--- config.mk ---
export PLATFORM = asap7
export DESIGN_NAME = stack_op_sequencer
export DESIGN_NICKNAME = d
export VERILOG_FILES = /design/src/rtl/stack_op_sequencer.sv
export SDC_FILE = /design/constraint.sdc
export NUM_CORES = 1
export LEC_CHECK = 0
export BUFFER_PORTS_ARGS = -buffer_cell BUFx2_ASAP7_75t_R
export CORE_ASPECT_RATIO = 0.75
export CORE_MARGIN = 1
export CORE_UTILIZATION = 40
export CORNER = BC
export DETAILED_ROUTE_END_ITERATION = 10
export GPL_ROUTABILITY_DRIVEN = 0
export SYNTH_ARGS = -nofsm -noshare
export SYNTH_HDL_FRONTEND = slang
export SYNTH_SLANG_ARGS = --single-unit
--- constraint.sdc ---
# times in ps, capacitances in fF
create_clock -name clk -period 742 [get_ports clk]
set_input_delay 148.4 -clock clk [delete_from_list [all_inputs] [get_ports clk]]
set_output_delay 148.4 -clock clk [all_outputs]
set_load 2 [all_outputs]
--- src/rtl/stack_op_sequencer.sv ---
// Multi-cycle command sequencer in front of the processor stack: turns PUSHI/POP/ALU/DUP
// commands into stack pop/push cycles. Optional MUL (op 110) is built when STACK_SEQ_MUL_EN is defined.
`timescale 1ns/1ps
module stack_op_sequencer #(
    parameter int WIDTH = 8,
    parameter int DEPTH = 16
) (
    input  logic                       clk,
    input  logic                       rst,
    input  logic                       cmd_valid,
    output logic                       cmd_ready,
    input  logic [2:0]                 cmd_op,
    input  logic [WIDTH-1:0]           cmd_imm,
    output logic                       stk_push,
    output logic                       stk_pop,
    output logic [WIDTH-1:0]           stk_din,
    input  logic [WIDTH-1:0]           stk_dout,
    output logic                       res_valid,
    output logic [WIDTH-1:0]           res_data,
    output logic                       err,
    output logic                       flag_c,
    output logic                       flag_z,
    output logic [$clog2(DEPTH):0]     depth
);

    localparam int DW = $clog2(DEPTH) + 1;
    localparam logic [DW-1:0] DEPTH_C = DW'(DEPTH);
    localparam logic [DW-1:0] ONE_C   = DW'(1);
    localparam logic [DW-1:0] TWO_C   = DW'(2);

    localparam logic [2:0] OP_PUSHI = 3'b000;
    localparam logic [2:0] OP_POP   = 3'b001;
    localparam logic [2:0] OP_ADD   = 3'b010;
    localparam logic [2:0] OP_SUB   = 3'b011;
    localparam logic [2:0] OP_AND   = 3'b100;
    localparam logic [2:0] OP_NOT   = 3'b101;
    localparam logic [2:0] OP_MUL   = 3'b110;
    localparam logic [2:0] OP_DUP   = 3'b111;

    typedef enum logic [2:0] {
        IDLE  = 3'd0,
        POP1  = 3'd1,
        POP2  = 3'd2,
        CAPT  = 3'd3,
        PUSH  = 3'd4,
        PUSH2 = 3'd5,
        RESP  = 3'd6,
        ERR   = 3'd7
    } state_e;

    state_e            state_q, state_d;
    logic [2:0]        op_q, op_d;
    logic [WIDTH-1:0]  b_q, b_d;
    logic [WIDTH-1:0]  din_q, din_d;
    logic [WIDTH-1:0]  res_data_q, res_data_d;
    logic              flag_c_q, flag_c_d;
    logic              flag_z_q, flag_z_d;
    logic [DW-1:0]     depth_q, depth_d;
    logic              push_q, push_d;
    logic              pop_q, pop_d;
    logic              ready_q, ready_d;
    logic              res_valid_q, res_valid_d;
    logic              err_q, err_d;

    logic              legal_s;
    logic [WIDTH:0]    sum_s;
    logic [WIDTH:0]    diff_s;
    logic [WIDTH-1:0]  alu_r_s;
    logic              alu_c_s;
    logic              alu_z_upd_s;
`ifdef STACK_SEQ_MUL_EN
    logic [WIDTH-1:0]  prod_s;
`endif

    // Depth requirement of the command presented in IDLE
    always_comb begin
        legal_s = 1'b0;
        case (cmd_op)
            OP_PUSHI: legal_s = (depth_q < DEPTH_C);
            OP_POP:   legal_s = (depth_q >= ONE_C);
            OP_NOT:   legal_s = (depth_q >= ONE_C);
            OP_ADD:   legal_s = (depth_q >= TWO_C);
            OP_SUB:   legal_s = (depth_q >= TWO_C);
            OP_AND:   legal_s = (depth_q >= TWO_C);
`ifdef STACK_SEQ_MUL_EN
            OP_MUL:   legal_s = (depth_q >= TWO_C);
`else
            OP_MUL:   legal_s = 1'b0;
`endif
            OP_DUP:   legal_s = (depth_q >= ONE_C) && (depth_q < DEPTH_C);
            default:  legal_s = 1'b0;
        endcase
    end

    // ALU: A is the word arriving on stk_dout in CAPT, B was captured in POP2
    always_comb begin
        sum_s       = {1'b0, stk_dout} + {1'b0, b_q};
        diff_s      = {1'b0, stk_dout} - {1'b0, b_q};
`ifdef STACK_SEQ_MUL_EN
        prod_s      = stk_dout * b_q;
`endif
        alu_r_s     = stk_dout;
        alu_c_s     = flag_c_q;
        alu_z_upd_s = 1'b1;
        case (op_q)
            OP_ADD: begin
                alu_r_s = sum_s[WIDTH-1:0];
                alu_c_s = sum_s[WIDTH];
            end
            OP_SUB: begin
                alu_r_s = diff_s[WIDTH-1:0];
                alu_c_s = diff_s[WIDTH];
            end
            OP_AND: alu_r_s = stk_dout & b_q;
            OP_NOT: alu_r_s = ~stk_dout;
`ifdef STACK_SEQ_MUL_EN
            OP_MUL: alu_r_s = prod_s;
`endif
            default: alu_z_upd_s = 1'b0;
        endcase
    end

    // Next-state and next-output logic; outputs are registered images of the next state
    always_comb begin
        state_d    = state_q;
        op_d       = op_q;
        b_d        = b_q;
        din_d      = din_q;
        res_data_d = res_data_q;
        flag_c_d   = flag_c_q;
        flag_z_d   = flag_z_q;
        case (state_q)
            IDLE: begin
                if (cmd_valid) begin
                    op_d = cmd_op;
                    if (!legal_s) begin
                        state_d = ERR;
                    end else if (cmd_op == OP_PUSHI) begin
                        state_d = PUSH;
                        din_d   = cmd_imm;
                    end else begin
                        state_d = POP1;
                    end
                end else begin
                    state_d = IDLE;
                end
            end
            POP1: begin
                if ((op_q == OP_POP) || (op_q == OP_NOT) || (op_q == OP_DUP)) begin
                    state_d = CAPT;
                end else begin
                    state_d = POP2;
                end
            end
            POP2: begin
                b_d     = stk_dout;
                state_d = CAPT;
            end
            CAPT: begin
                if (op_q == OP_POP) begin
                    res_data_d = stk_dout;
                    state_d    = RESP;
                end else if (op_q == OP_DUP) begin
                    din_d   = stk_dout;
                    state_d = PUSH;
                end else begin
                    din_d    = alu_r_s;
                    flag_c_d = alu_c_s;
                    flag_z_d = alu_z_upd_s ? (alu_r_s == '0) : flag_z_q;
                    state_d  = PUSH;
                end
            end
            PUSH: begin
                if (op_q == OP_DUP) begin
                    state_d = PUSH2;
                end else begin
                    state_d = IDLE;
                end
            end
            PUSH2:   state_d = IDLE;
            RESP:    state_d = IDLE;
            ERR:     state_d = IDLE;
            default: state_d = IDLE;
        endcase

        push_d      = (state_d == PUSH) || (state_d == PUSH2);
        pop_d       = (state_d == POP1) || (state_d == POP2);
        ready_d     = (state_d == IDLE);
        res_valid_d = (state_d == RESP);
        err_d       = (state_d == ERR);

        // depth follows the stack strobes actually presented this cycle
        if (push_q) begin
            depth_d = depth_q + ONE_C;
        end else if (pop_q) begin
            depth_d = depth_q - ONE_C;
        end else begin
            depth_d = depth_q;
        end
    end

    // State and output registers
    always_ff @(posedge clk or negedge rst) begin
        if (!rst) begin
            state_q     <= IDLE;
            op_q        <= 3'b000;
            b_q         <= '0;
            din_q       <= '0;
            res_data_q  <= '0;
            flag_c_q    <= 1'b0;
            flag_z_q    <= 1'b0;
            depth_q     <= '0;
            push_q      <= 1'b0;
            pop_q       <= 1'b0;
            ready_q     <= 1'b1;
            res_valid_q <= 1'b0;
            err_q       <= 1'b0;
        end else begin
            state_q     <= state_d;
            op_q        <= op_d;
            b_q         <= b_d;
            din_q       <= din_d;
            res_data_q  <= res_data_d;
            flag_c_q    <= flag_c_d;
            flag_z_q    <= flag_z_d;
            depth_q     <= depth_d;
            push_q      <= push_d;
            pop_q       <= pop_d;
            ready_q     <= ready_d;
            res_valid_q <= res_valid_d;
            err_q       <= err_d;
        end
    end

    assign cmd_ready = ready_q;
    assign stk_push  = push_q;
    assign stk_pop   = pop_q;
    assign stk_din   = din_q;
    assign res_valid = res_valid_q;
    assign res_data  = res_data_q;
    assign err       = err_q;
    assign flag_c    = flag_c_q;
    assign flag_z    = flag_z_q;
    assign depth     = depth_q;

endmodule

Word level (Yosys, flattened, before mapping)
Cells that the tools add are included.
{"block": "classes", "add_sub_neg": 4, "n_lt_le_gt_ge": 3, "eq_ne": 30, "mux": 19, "bitwise": 4, "n_reduce_logical": 21}
{"op": "3-bit == test (second input constant)", "count": 15}
{"op": "8-bit two-way mux", "count": 5}
{"op": "8-bit one-hot mux with 4 select lines", "count": 1}
{"op": "3-bit by 2-bit == test with 1-bit output (second input constant)", "count": 7}
{"op": "3-bit one-hot mux with 6 select lines", "count": 1}
{"op": "8-bit one-hot mux with 2 select lines", "count": 1}
{"op": "3-bit by 1-bit == test with 1-bit output (second input constant)", "count": 4}
{"op": "3-bit two-way mux", "count": 4}
{"op": "5-bit two-way mux", "count": 2}
{"op": "8-bit by 8-bit adder with 9-bit output", "count": 1}
{"op": "3-bit zero test", "count": 3}
{"op": "8-bit by 8-bit subtractor with 9-bit output", "count": 1}
{"op": "8-bit bitwise AND", "count": 1}
{"op": "8-bit zero test", "count": 1}
{"op": "2-bit inequality test (second input constant)", "count": 4}
{"op": "8-bit inverter", "count": 1}
{"op": "4-bit AND reduction", "count": 2}
{"op": "2-bit nonzero test", "count": 3}
{"op": "3-bit OR reduction", "count": 2}
{"op": "5-bit by 1-bit adder with 5-bit output (second input constant)", "count": 1}
{"op": "5-bit by 1-bit greater-or-equal comparator with 1-bit output (second input constant)", "count": 1}
{"op": "5-bit by 2-bit greater-or-equal comparator with 1-bit output (second input constant)", "count": 1}
{"op": "5-bit < comparator (second input constant)", "count": 1}
{"op": "1-bit one-hot mux with 5 select lines", "count": 1}
{"op": "other kinds (11)", "count": 17}
{"block": "totals", "regBits": 42, "out_inout_bits": 28, "word_cells": 94}

Logic depth before layout (Yosys ltp)
Gate-level depths: netlist of run 1.
{"block": "depth", "depth_word": 8, "depth_mapped": 14, "ltp_nobuf": 13}

Least setup slack after synthesis of run 1
No wires, ideal clock.
{"block": "synth_path", "path_kind": "input -> register", "start": "input stk_dout[1]", "end": "register flag_z_q, in the netlist flag_z", "setup_ps": 14.9, "t_arrival_ps": 396.8, "t_required_ps": 727.1, "setup_slack_ps": 330.3, "cell_stages": 14, "n_path_buf": 1, "cell_sequence": "BUFx2 INVx2 OA211x2 NOR3x1 AO221x1 INVx1 MAJx2 FAx1 INVx1 OAI21x1 AO22x1 AO221x1 NOR3x1 AO32x1"}
{"block": "synth_between", "elab_chain_cells": 3}
{"item": "from (decl)", "line": "17", "source": "input logic [WIDTH-1:0] stk_dout,"}
{"item": "8-bit by 8-bit subtractor with 9-bit output, or another cell as far along", "line": "98", "source": "diff_s = {1'b0, stk_dout} - {1'b0, b_q};"}
{"item": "8-bit one-hot mux with 4 select lines *", "line": "105", "source": "case (op_q)"}
{"item": "8-bit zero test *", "line": "169", "source": "flag_z_d = alu_z_upd_s ? (alu_r_s == '0) : flag_z_q;"}
{"item": "to (signal assigned)", "line": "225", "source": "flag_z_q <= flag_z_d;"}
{"item": "to (decl)", "line": "57", "source": "logic flag_z_q, flag_z_d;"}
Every way passes the cells marked *; elsewhere a longest branch is shown, timed or not.
A chain may end at the register's enable or synchronous reset.

Worst setup path after layout of run 1
{"block": "layout_path", "start": "input stk_dout[2]", "end": "register flag_z_q, in the netlist flag_z"}
The elaborated chain is that of the path after synthesis.

==> impl_metrics.json, run 1 <==
{
  "outcome": "completed",
  "drv_slew": 0,
  "cts_resized": 0,
  "h-tree-depth": 2,
  "numCtsBuffers": 5,
  "ff2ff_path_depth": 7,
  "area_growth_pct": 11.4,
  "ys_async_sr_fraction_pct": 100,
  "n_antenna_cell": 0,
  "synth_top_cell_by_area": "DFFASRHQNx1",
  "cts_tree": "done",
  "cts-root-buf": "BUFx4",
  "rsz0062_at_grt": "false",
  "ys_seq_area_share_pct": 31.3,
  "fillCellCount": 622,
  "syn_avg_cell_area_um2": 0.125,
  "m4_length_um": 94,
  "cp.depth": 14,
  "cts_setup_buffers": 0,
  "core-area_um2": 122,
  "drt-initial-drc-count": 132,
  "grt_overflow": 0,
  "synth.distinct_cells": 43,
  "via_count": 3785,
  "place.port_buffers": 49,
  "cp_common_cell": "INVx1",
  "period_needed_ps": 395,
  "grt_usage_pct": 7.46,
  "synthFlopType": "DFFASRHQNx1",
  "clock-skew-final_ps": 3.18,
  "grt_pass1_vias": 3366,
  "nets": 495,
  "vias_per_cell": 6.98,
  "grt_max_degree": 43,
  "hold_viol_final": 0,
  "ir_drop_v": 0.00204,
  "highest_layer": "M5",
  "path_class": "input pin to register",
  "worstHoldPathType": "register to register",
  "dp_hpwl_um": 782,
  "synth_top_area_share_pct": 31.3,
  "cp_cell_sequence": "BUFx2 > INVx1 > OA222x2 > NOR3x1 > AO221x1 > INVx1 > MAJx2 > FAx1 > INVx1 > OAI21x1 > AO22x1 > AO221x1 > NOR3x1 > AO32x1",
  "slowest_delay_ps": 32,
  "die_width_um": 15.0,
  "setup_tns_ps": 0,
  "p_leak_uw": 0.0293,
  "worst_pin_slew_ps": 150,
  "holdBufCountCts": 0,
  "die_h_um": 11.8,
  "crit_fanout": 14,
  "clock_sinks": 42,
  "slew_headroom_pct": 53.2,
  "fp.dieArea_um2": 177,
  "boundaryPins": 50,
  "crit_arrival_ps": 425,
  "wl_m2_um": 522,
  "synthTopCellsByArea": "DFFASRHQNx1 (31%), AO21x1 (8.6%), AND2x2 (5.9%)",
  "worst-path-buf-inv": 4,
  "ys_ff_latch": 42,
  "min_period_over_period_pct": 53.3,
  "synthCells": 406,
  "slowest_stage": "OA222x2",
  "drt-wirelength-per-cell_um": 2.00,
  "cp-start-kind": "input pin",
  "cap_violations": 0,
  "whs_path_depth": 1,
  "clk_pin_slew_ps": 19,
  "clock_latency_ps": 44,
  "postRouteAntennaNets": 0,
  "wl_m3_um": 446,
  "endpoint_kind": "register",
  "syn_area_um2": 50.8,
  "timing.fmax_mhz": 2530,
  "rows": 35,
  "start_util_pct": 41.5,
  "crit_family": "compound AO/OA/AOI/OAI gates",
  "drive_above_1_share_pct": 34.1,
  "drt-pass1-iter-count": 4,
  "setup_viol_count_final": 0,
  "drc": 0,
  "cellPowerDensity_nw_per_um2": 12500,
  "total_power_uw": 706,
  "clk_path_buf_depth": 2,
  "cp.required_ps": 772,
  "routed_wl_mm": 1.09,
  "grt_pass1_wl_mm": 1.68,
  "synth_warnings": 1
}
registers in the layout, indices dropped and copies added, names as in the netlist:
name,cells
op_q,3
res_valid,1
stk_pop,1
depth,5
res_data,8
stk_din,8
flag_z,1
state_q,3
err,1
cmd_ready,1
flag_c,1
stk_push,1
b_q,8
where the power goes:
group	total (uW)	internal (uW)	switching, uW	leakage (uW)
clock	62.8	32.1	30.6	0.000826
combinational	438	236	203	0.0238
sequential	204	138	66.3	0.00472
routing by layer:
metal  global-route usage, %  vias up
M2                      19.8     2123
M1                         -     1452
M4                      2.98       23
M5                      1.19        0
M3                      12.7      187
M6                         0        0
M7                         0        -
final timing paths:
kind | to | slack (ps) | startpoint
min | stk_din[5] | 39 | stk_din[5]
min in group asynchronous | err | 129 | rst
max in group asynchronous | cmd_ready | 565 | rst
max reg2reg | flag_z | 403 | op_q[1]
min reg2reg | stk_din[5] | 39 | stk_din[5]
max | flag_z | 347 | stk_dout[2]
cells in the final DEF (no fill, tap or decap), types with 7 or more instances in the layout:
cell type    instances
OA211x2             12
AO21x1              50
OA21x2               7
AND2x2              34
NOR2x1              25
OR3x1               16
OR2x2                7
INVx1               57
XNOR2x2             16
NAND2x1             12
TIEHIx1             42
BUFx2               49
DFFASRHQNx1         42
XOR2x2               7
AO221x1             11
AND3x1              15
stage by stage:
stage               cells  hold WS, ps  cell area (um^2)  setup slack, ps  util (%)
finish                542         39.1              56.6              347      46.3
global route          542         39.8              56.6              341      46.3
CTS                   542         39.3              56.6              349      46.3
detailed placement    534         39.2              55.6              305      45.4
global placement      534         38.6              55.6              306      45.4
floorplan             447         37.3              52.6              330         -
cell type report:
class / instances / area [um^2] / share of cell area [%]
Clock buffer: 7 / 0.919 / 1.62
Clock inverter: 1 / 0.0875 / 0.154
Inverter: 60 / 2.71 / 4.79
Multi-Input combinational cell: 271 / 29.6 / 52.2
Sequential cell: 42 / 15.9 / 28.1
Tap cell: 70 / 2.04 / 3.60
Tie cell: 42 / 1.84 / 3.24
Timing Repair Buffer: 49 / 3.57 / 6.31
logic make-up after synthesis:
| logic type | synth area share [%] |
|---|---|
| fa+ha+maj | 1.58 |
| simple gates | 23.0 |
| xor+xnor | 7.26 |
| other cells | 0.0861 |
| buf+inv | 10.4 |
| compound gates | 26.3 |
| flops | 31.3 |
Yosys cell counts, drive strengths merged (4+ instances only):
master / n
INV: 60
AO21: 55
DFFASRHQN: 42
AND2: 34
BUF: 32
NOR2: 25
AND3: 16
OR3: 16
XNOR2: 16
NAND2: 12
OA211: 12
AO221: 11
OA21: 7
OR2: 7
XOR2: 7
AO22: 6
OAI21: 6
AND4: 4
AO32: 4
AOI211: 4
AOI21: 4
NOR3: 4
Note: power is estimated with default switching activity, not from simulation.
==> inputs of run 2 (changes only) <==
- clock period: 742 -> 370 ps (I/O delays scaled with it)
==> run 2 against run 1 <==
Against the previous run: via count grew 2.2%; total power grew 100%; flip-flop and latch count is the same; clock-buffer cell count shrank 1; critical endpoint unchanged; largest power group unchanged.
==> impl_metrics.json, run 2 (same netlist as run 1, synthesis figures left out) <==
{
  "cts_resized": 0,
  "via_count": 3869,
  "place.port_buffers": 49,
  "fin_area_um2": 57.4,
  "ir_drop_v": 0.00404,
  "layout_commonest_cell": "INVx1",
  "m3_usage_pct": 13.7,
  "drt-pass1-iter-count": 4,
  "p_leak_uw": 0.0300,
  "setup_slack_ps": 57.3,
  "start_util_pct": 41.5,
  "slew_headroom_pct": 52.1,
  "worstHoldPathType": "register to register",
  "vias_per_cell": 7.00,
  "core-area_um2": 122,
  "routed_wl_mm": 1.10,
  "drc": 0,
  "grt_use_m2_pct": 20.4,
  "n_antenna_cell": 0,
  "min_period_over_period_pct": 84.5,
  "clock_latency_ps": 44,
  "seqPwrFrac_pct": 26.5,
  "grt_pass1_vias": 3515,
  "outcome": "completed",
  "nets": 506,
  "rsz0062_at_grt": "false",
  "h-tree-depth": 2,
  "clock-skew-final_ps": 3.36,
  "holdBufCountCts": 0,
  "clock_sinks": 42,
  "boundaryPins": 50,
  "switching_share_pct": 42.8,
  "pre_cts_ws_ps": 30.9,
  "die_width_um": 15.0,
  "pwr-share-comb_pct": 65.8,
  "crit_arrival_ps": 343,
  "rows": 35,
  "area_growth_pct": 13.0,
  "postRouteAntennaNets": 0,
  "grt_overflow": 0,
  "cellPowerDensity_nw_per_um2": 24600,
  "power_frac_clock_pct": 7.7,
  "numCtsBuffers": 5,
  "timing.fmax_mhz": 3200,
  "drv_slew": 0,
  "fp.dieArea_um2": 177,
  "placed_area_um2": 56.6,
  "dp_hpwl_um": 813,
  "drive_above_1_share_pct": 35.6,
  "grt_pass1_wl_mm": 1.76,
  "clk_pin_slew_ps": 20,
  "setup_viol_count_final": 0,
  "grt_max_degree": 43,
  "clk_path_buf_depth": 2,
  "cts-root-buf": "BUFx4",
  "cp.required_ps": 400,
  "cap_violations": 0,
  "drt-initial-drc-count": 119,
  "drt-wirelength-per-cell_um": 2.00,
  "grtUsagem4_pct": 2.56,
  "cts_tree": "done",
  "p_sw_uw": 605,
  "total_power_uw": 1410,
  "die_h_um": 11.8,
  "period_needed_ps": 313,
  "r2r_setup_slack_ps": 57,
  "layout_common_cells": "INVx1 (57), AO21x1 (50), BUFx2 (49)",
  "endpoint_kind": "register",
  "cell_internal_pwr_uw": 809,
  "setup_tns_ps": 0,
  "cp-start-kind": "register",
  "hold_viol_final": 0,
  "busiest_layer": "M2",
  "crit_fanout": 8,
  "worst_pin_slew_ps": 153,
  "grt_usage_pct": 7.69,
  "hold_ws_ps": 39.7,
  "path_class": "register to register",
  "cts_setup_buffers": 0
}
[run 2: cell count changes in the layout (fill, tap and decap cells not counted)]
cell    previous run  this run
BUFx12             1         0
BUFx3              0        11
INVx4              1         0
INVx3              0         2
[run 2: power groups by stage]
stage          clock [uW]  combinational (uW)  sequential (uW)
6_report              108                 930              375
5_1_grt               114                 973              382
3_3_place_gp            0                 924              378
3_5_place_dp            0                 931              379
2_1_floorplan           0                 861              338
4_1_cts               111                 933              375
[run 2: worst paths after layout]
| check | startpoint | endpoint | cells after the start |
|---|---|---|---|
| worst min register to register | stk_din[5] | stk_din[5] | 1 |
| max in group asynchronous | rst | cmd_ready | 1 |
| min in group asynchronous | rst | state_q[1] | 1 |
| worst min-delay path | stk_din[5] | stk_din[5] | 1 |
| worst max register to register | b_q[3] | flag_z | 13 |
| worst max-delay path | b_q[3] | flag_z | 13 |
[run 2: routing by layer]
| layer | routed length (um) | part of all wire, % |
|---|---|---|
| M2 | 509 | 46 |
| M3 | 466 | 42 |
| M4 | 109 | 9.9 |
| M5 | 19 | 1.7 |
| M6 | 0 | 0 |
| M7 | 0 | 0 |
[run 2: per-stage QoR]
stage	instances	util, %
final	553	46.9
after detailed placement	545	46.2
after global placement	545	46.2
after global routing	553	46.9
after floorplan	447	-
after CTS	553	46.9
[run 2: final cells by class]
type                            count  area, um^2
Clock buffer                        6       0.685
Clock inverter                      2       0.146
Fill cell                         678        65.0
Inverter                           60        2.71
Multi-Input combinational cell    271        29.6
Sequential cell                    42        15.9
Tap cell                           70        2.04
Tie cell                           42        1.84
Timing Repair Buffer               60        4.53
[run 2: critical path, cell delays in order, from the launching register on]
cell         delay, ps
DFFASRHQNx1         64
INVx1               18
AO22x1              26
AND3x1              20
AO221x1             18
INVx1                8
MAJx2               21
FAx1                28
INVx1               12
OAI21x1              6
AO22x1              19
AO221x1             26
NOR3x1              10
AO32x1              18
==> inputs of run 3 (changes only) <==
- clock period: 370 -> 290 ps (I/O delays scaled with it)
==> run 3 against run 2 <==
Against the previous run: routed wire length about the same; largest power group unchanged; clock skew down 1.3 ps; first-iteration DRC count down 1.7%; combinational power up 38%; critical endpoint unchanged; final cell count up 4.2%; utilization up 2.0 points; clock power up 48%.
==> impl_metrics.json, run 3 (same netlist as run 1, synthesis figures left out) <==
{
  "worstHoldPathType": "input pin to asynchronous set/reset pin",
  "p_leak_uw": 0.0321,
  "cap_violations": 0,
  "timing.fmax_mhz": 3520,
  "reg2reg_from": "b_q[3]",
  "routed_wl_mm": 1.10,
  "n_antenna_cell": 0,
  "ir_drop_v": 0.00551,
  "crit_fanout": 4,
  "fin_area_um2": 59.8,
  "cts_tree": "done",
  "nets": 530,
  "area_growth_pct": 17.7,
  "placed_area_um2": 58.7,
  "clock-skew-final_ps": 2.03,
  "r2r_end": "flag_z",
  "endpoint_kind": "register",
  "fillCellCount": 668,
  "grt_pass1_wl_mm": 1.74,
  "drt-initial-drc-count": 117,
  "clk_path_buf_depth": 2,
  "die_h_um": 11.8,
  "postRouteAntennaNets": 0,
  "grt_overflow": 0,
  "crit_arrival_ps": 314,
  "drt-pass1-iter-count": 4,
  "path_class": "register to register",
  "die_width_um": 15.0,
  "grt_usage_pct": 7.66,
  "vias_per_cell": 6.82,
  "place.port_buffers": 49,
  "cellPowerDensity_nw_per_um2": 31700,
  "drt-wirelength-per-cell_um": 1.91,
  "rows": 35,
  "start_util_pct": 41.5,
  "drc": 0,
  "setup_tns_ps": 0,
  "setup_viol_count_final": 0,
  "numCtsBuffers": 5,
  "cp.required_ps": 320,
  "grt_max_degree": 43,
  "cp-start-kind": "register",
  "clk_pin_slew_ps": 18,
  "dp_hpwl_um": 840,
  "regArea_um2": 15.9,
  "multi_input_area_um2": 29.6,
  "outcome": "completed",
  "core-area_um2": 122,
  "worst_pin_slew_ps": 105,
  "layout_common_cells": "INVx1 (56), AO21x1 (50), BUFx2 (49)",
  "clock_sinks": 42,
  "slew_headroom_pct": 67.1,
  "drive_above_1_share_pct": 39.1,
  "period_needed_ps": 284,
  "drv_slew": 0,
  "r2r_setup_slack_ps": 6,
  "ff2ff_path_depth": 13,
  "cp-endpoint": "flag_z",
  "h-tree-depth": 2,
  "layout_commonest_cell": "INVx1",
  "rsz0062_at_grt": "true",
  "holdBufCountCts": 0,
  "dp_cells": 567,
  "grt_pass1_vias": 3564,
  "fp.dieArea_um2": 177,
  "total_power_uw": 1900,
  "cts-root-buf": "BUFx4",
  "min_period_over_period_pct": 97.9,
  "clock_latency_ps": 42,
  "boundaryPins": 50,
  "crit_start": "b_q[3]",
  "final_cells": 576,
  "hold_viol_final": 0,
  "via_count": 3930
}
-- run 3: changes by cell type in the layout (fill, tap and decap cells not counted), sizes merged --
| cell | change |
|---|---|
| BUF | +25 |
| INV | -2 |
-- run 3: area by class of cell --
type,instances,area share [%]
Timing Repair Buffer,84,11.1
Tap cell,70,3.41
Inverter,60,4.66
Tie cell,42,3.07
Multi-Input combinational cell,271,49.5
Sequential cell,42,26.6
Clock buffer,7,1.63
-- run 3: power breakdown --
group | leakage (uW) | total [uW] | switching, uW | internal (uW)
registers | 0.00472 | 458 | 105 | 353
clock network | 0.000837 | 160 | 72.3 | 87.8
logic | 0.0265 | 1280 | 604 | 677
total | 0.0321 | 1900 | 781 | 1120
-- run 3: worst max-delay path, cell delays in order (launching register included) --
cell and delay [ps]:
DFFASRHQNx1 53, INVx1 12, AO22x2 22, AND3x1 12, AO221x1 25, INVx1 9
MAJx2 20, FAx1 29, INVx1 11, OAI21x1 6, AO22x1 19, AO221x1 26
NOR3x1 8, AO32x1 18
-- run 3: metrics by stage --
stage / util [%] / hold slack, ps / setup WS (ps)
floorplan: - / 32.2 / -16.4
global placement: 47.9 / 38.5 / -22.8
detailed placement: 47.9 / 40.3 / -24.7
CTS: 48.7 / 36.4 / 1.82
global route: 48.8 / 36.0 / -4.06
finish: 48.8 / 36.2 / 5.98
-- run 3: metal layers --
metal / vias up / track usage, % / wire length, um
M5: 0 / 1.40 / 23
M2: 2171 / 20.0 / 499
M4: 27 / 2.60 / 114
M3: 211 / 13.6 / 464
M1: 1521 / - / -
M6: 0 / 0 / 0
M7: - / 0 / 0
-- run 3: what timing repair did --
action,in CTS,in global routing
setup endpoints to repair,0,3
gates resized for setup,0,1
setup buffers,0,2
-- run 3: worst min path at each step --
stage / startpoint / depth (start not counted) / end / slack (ps)
after floorplan: rst / 0 / cmd_ready / 32
after detailed placement: stk_din[5] / 1 / stk_din[5] / 40
after CTS: cmd_imm[5] / 4 / stk_din[5] / 36
after global routing: cmd_imm[5] / 4 / stk_din[5] / 36
after global placement: stk_din[5] / 1 / stk_din[5] / 39
final: rst / 2 / err / 36
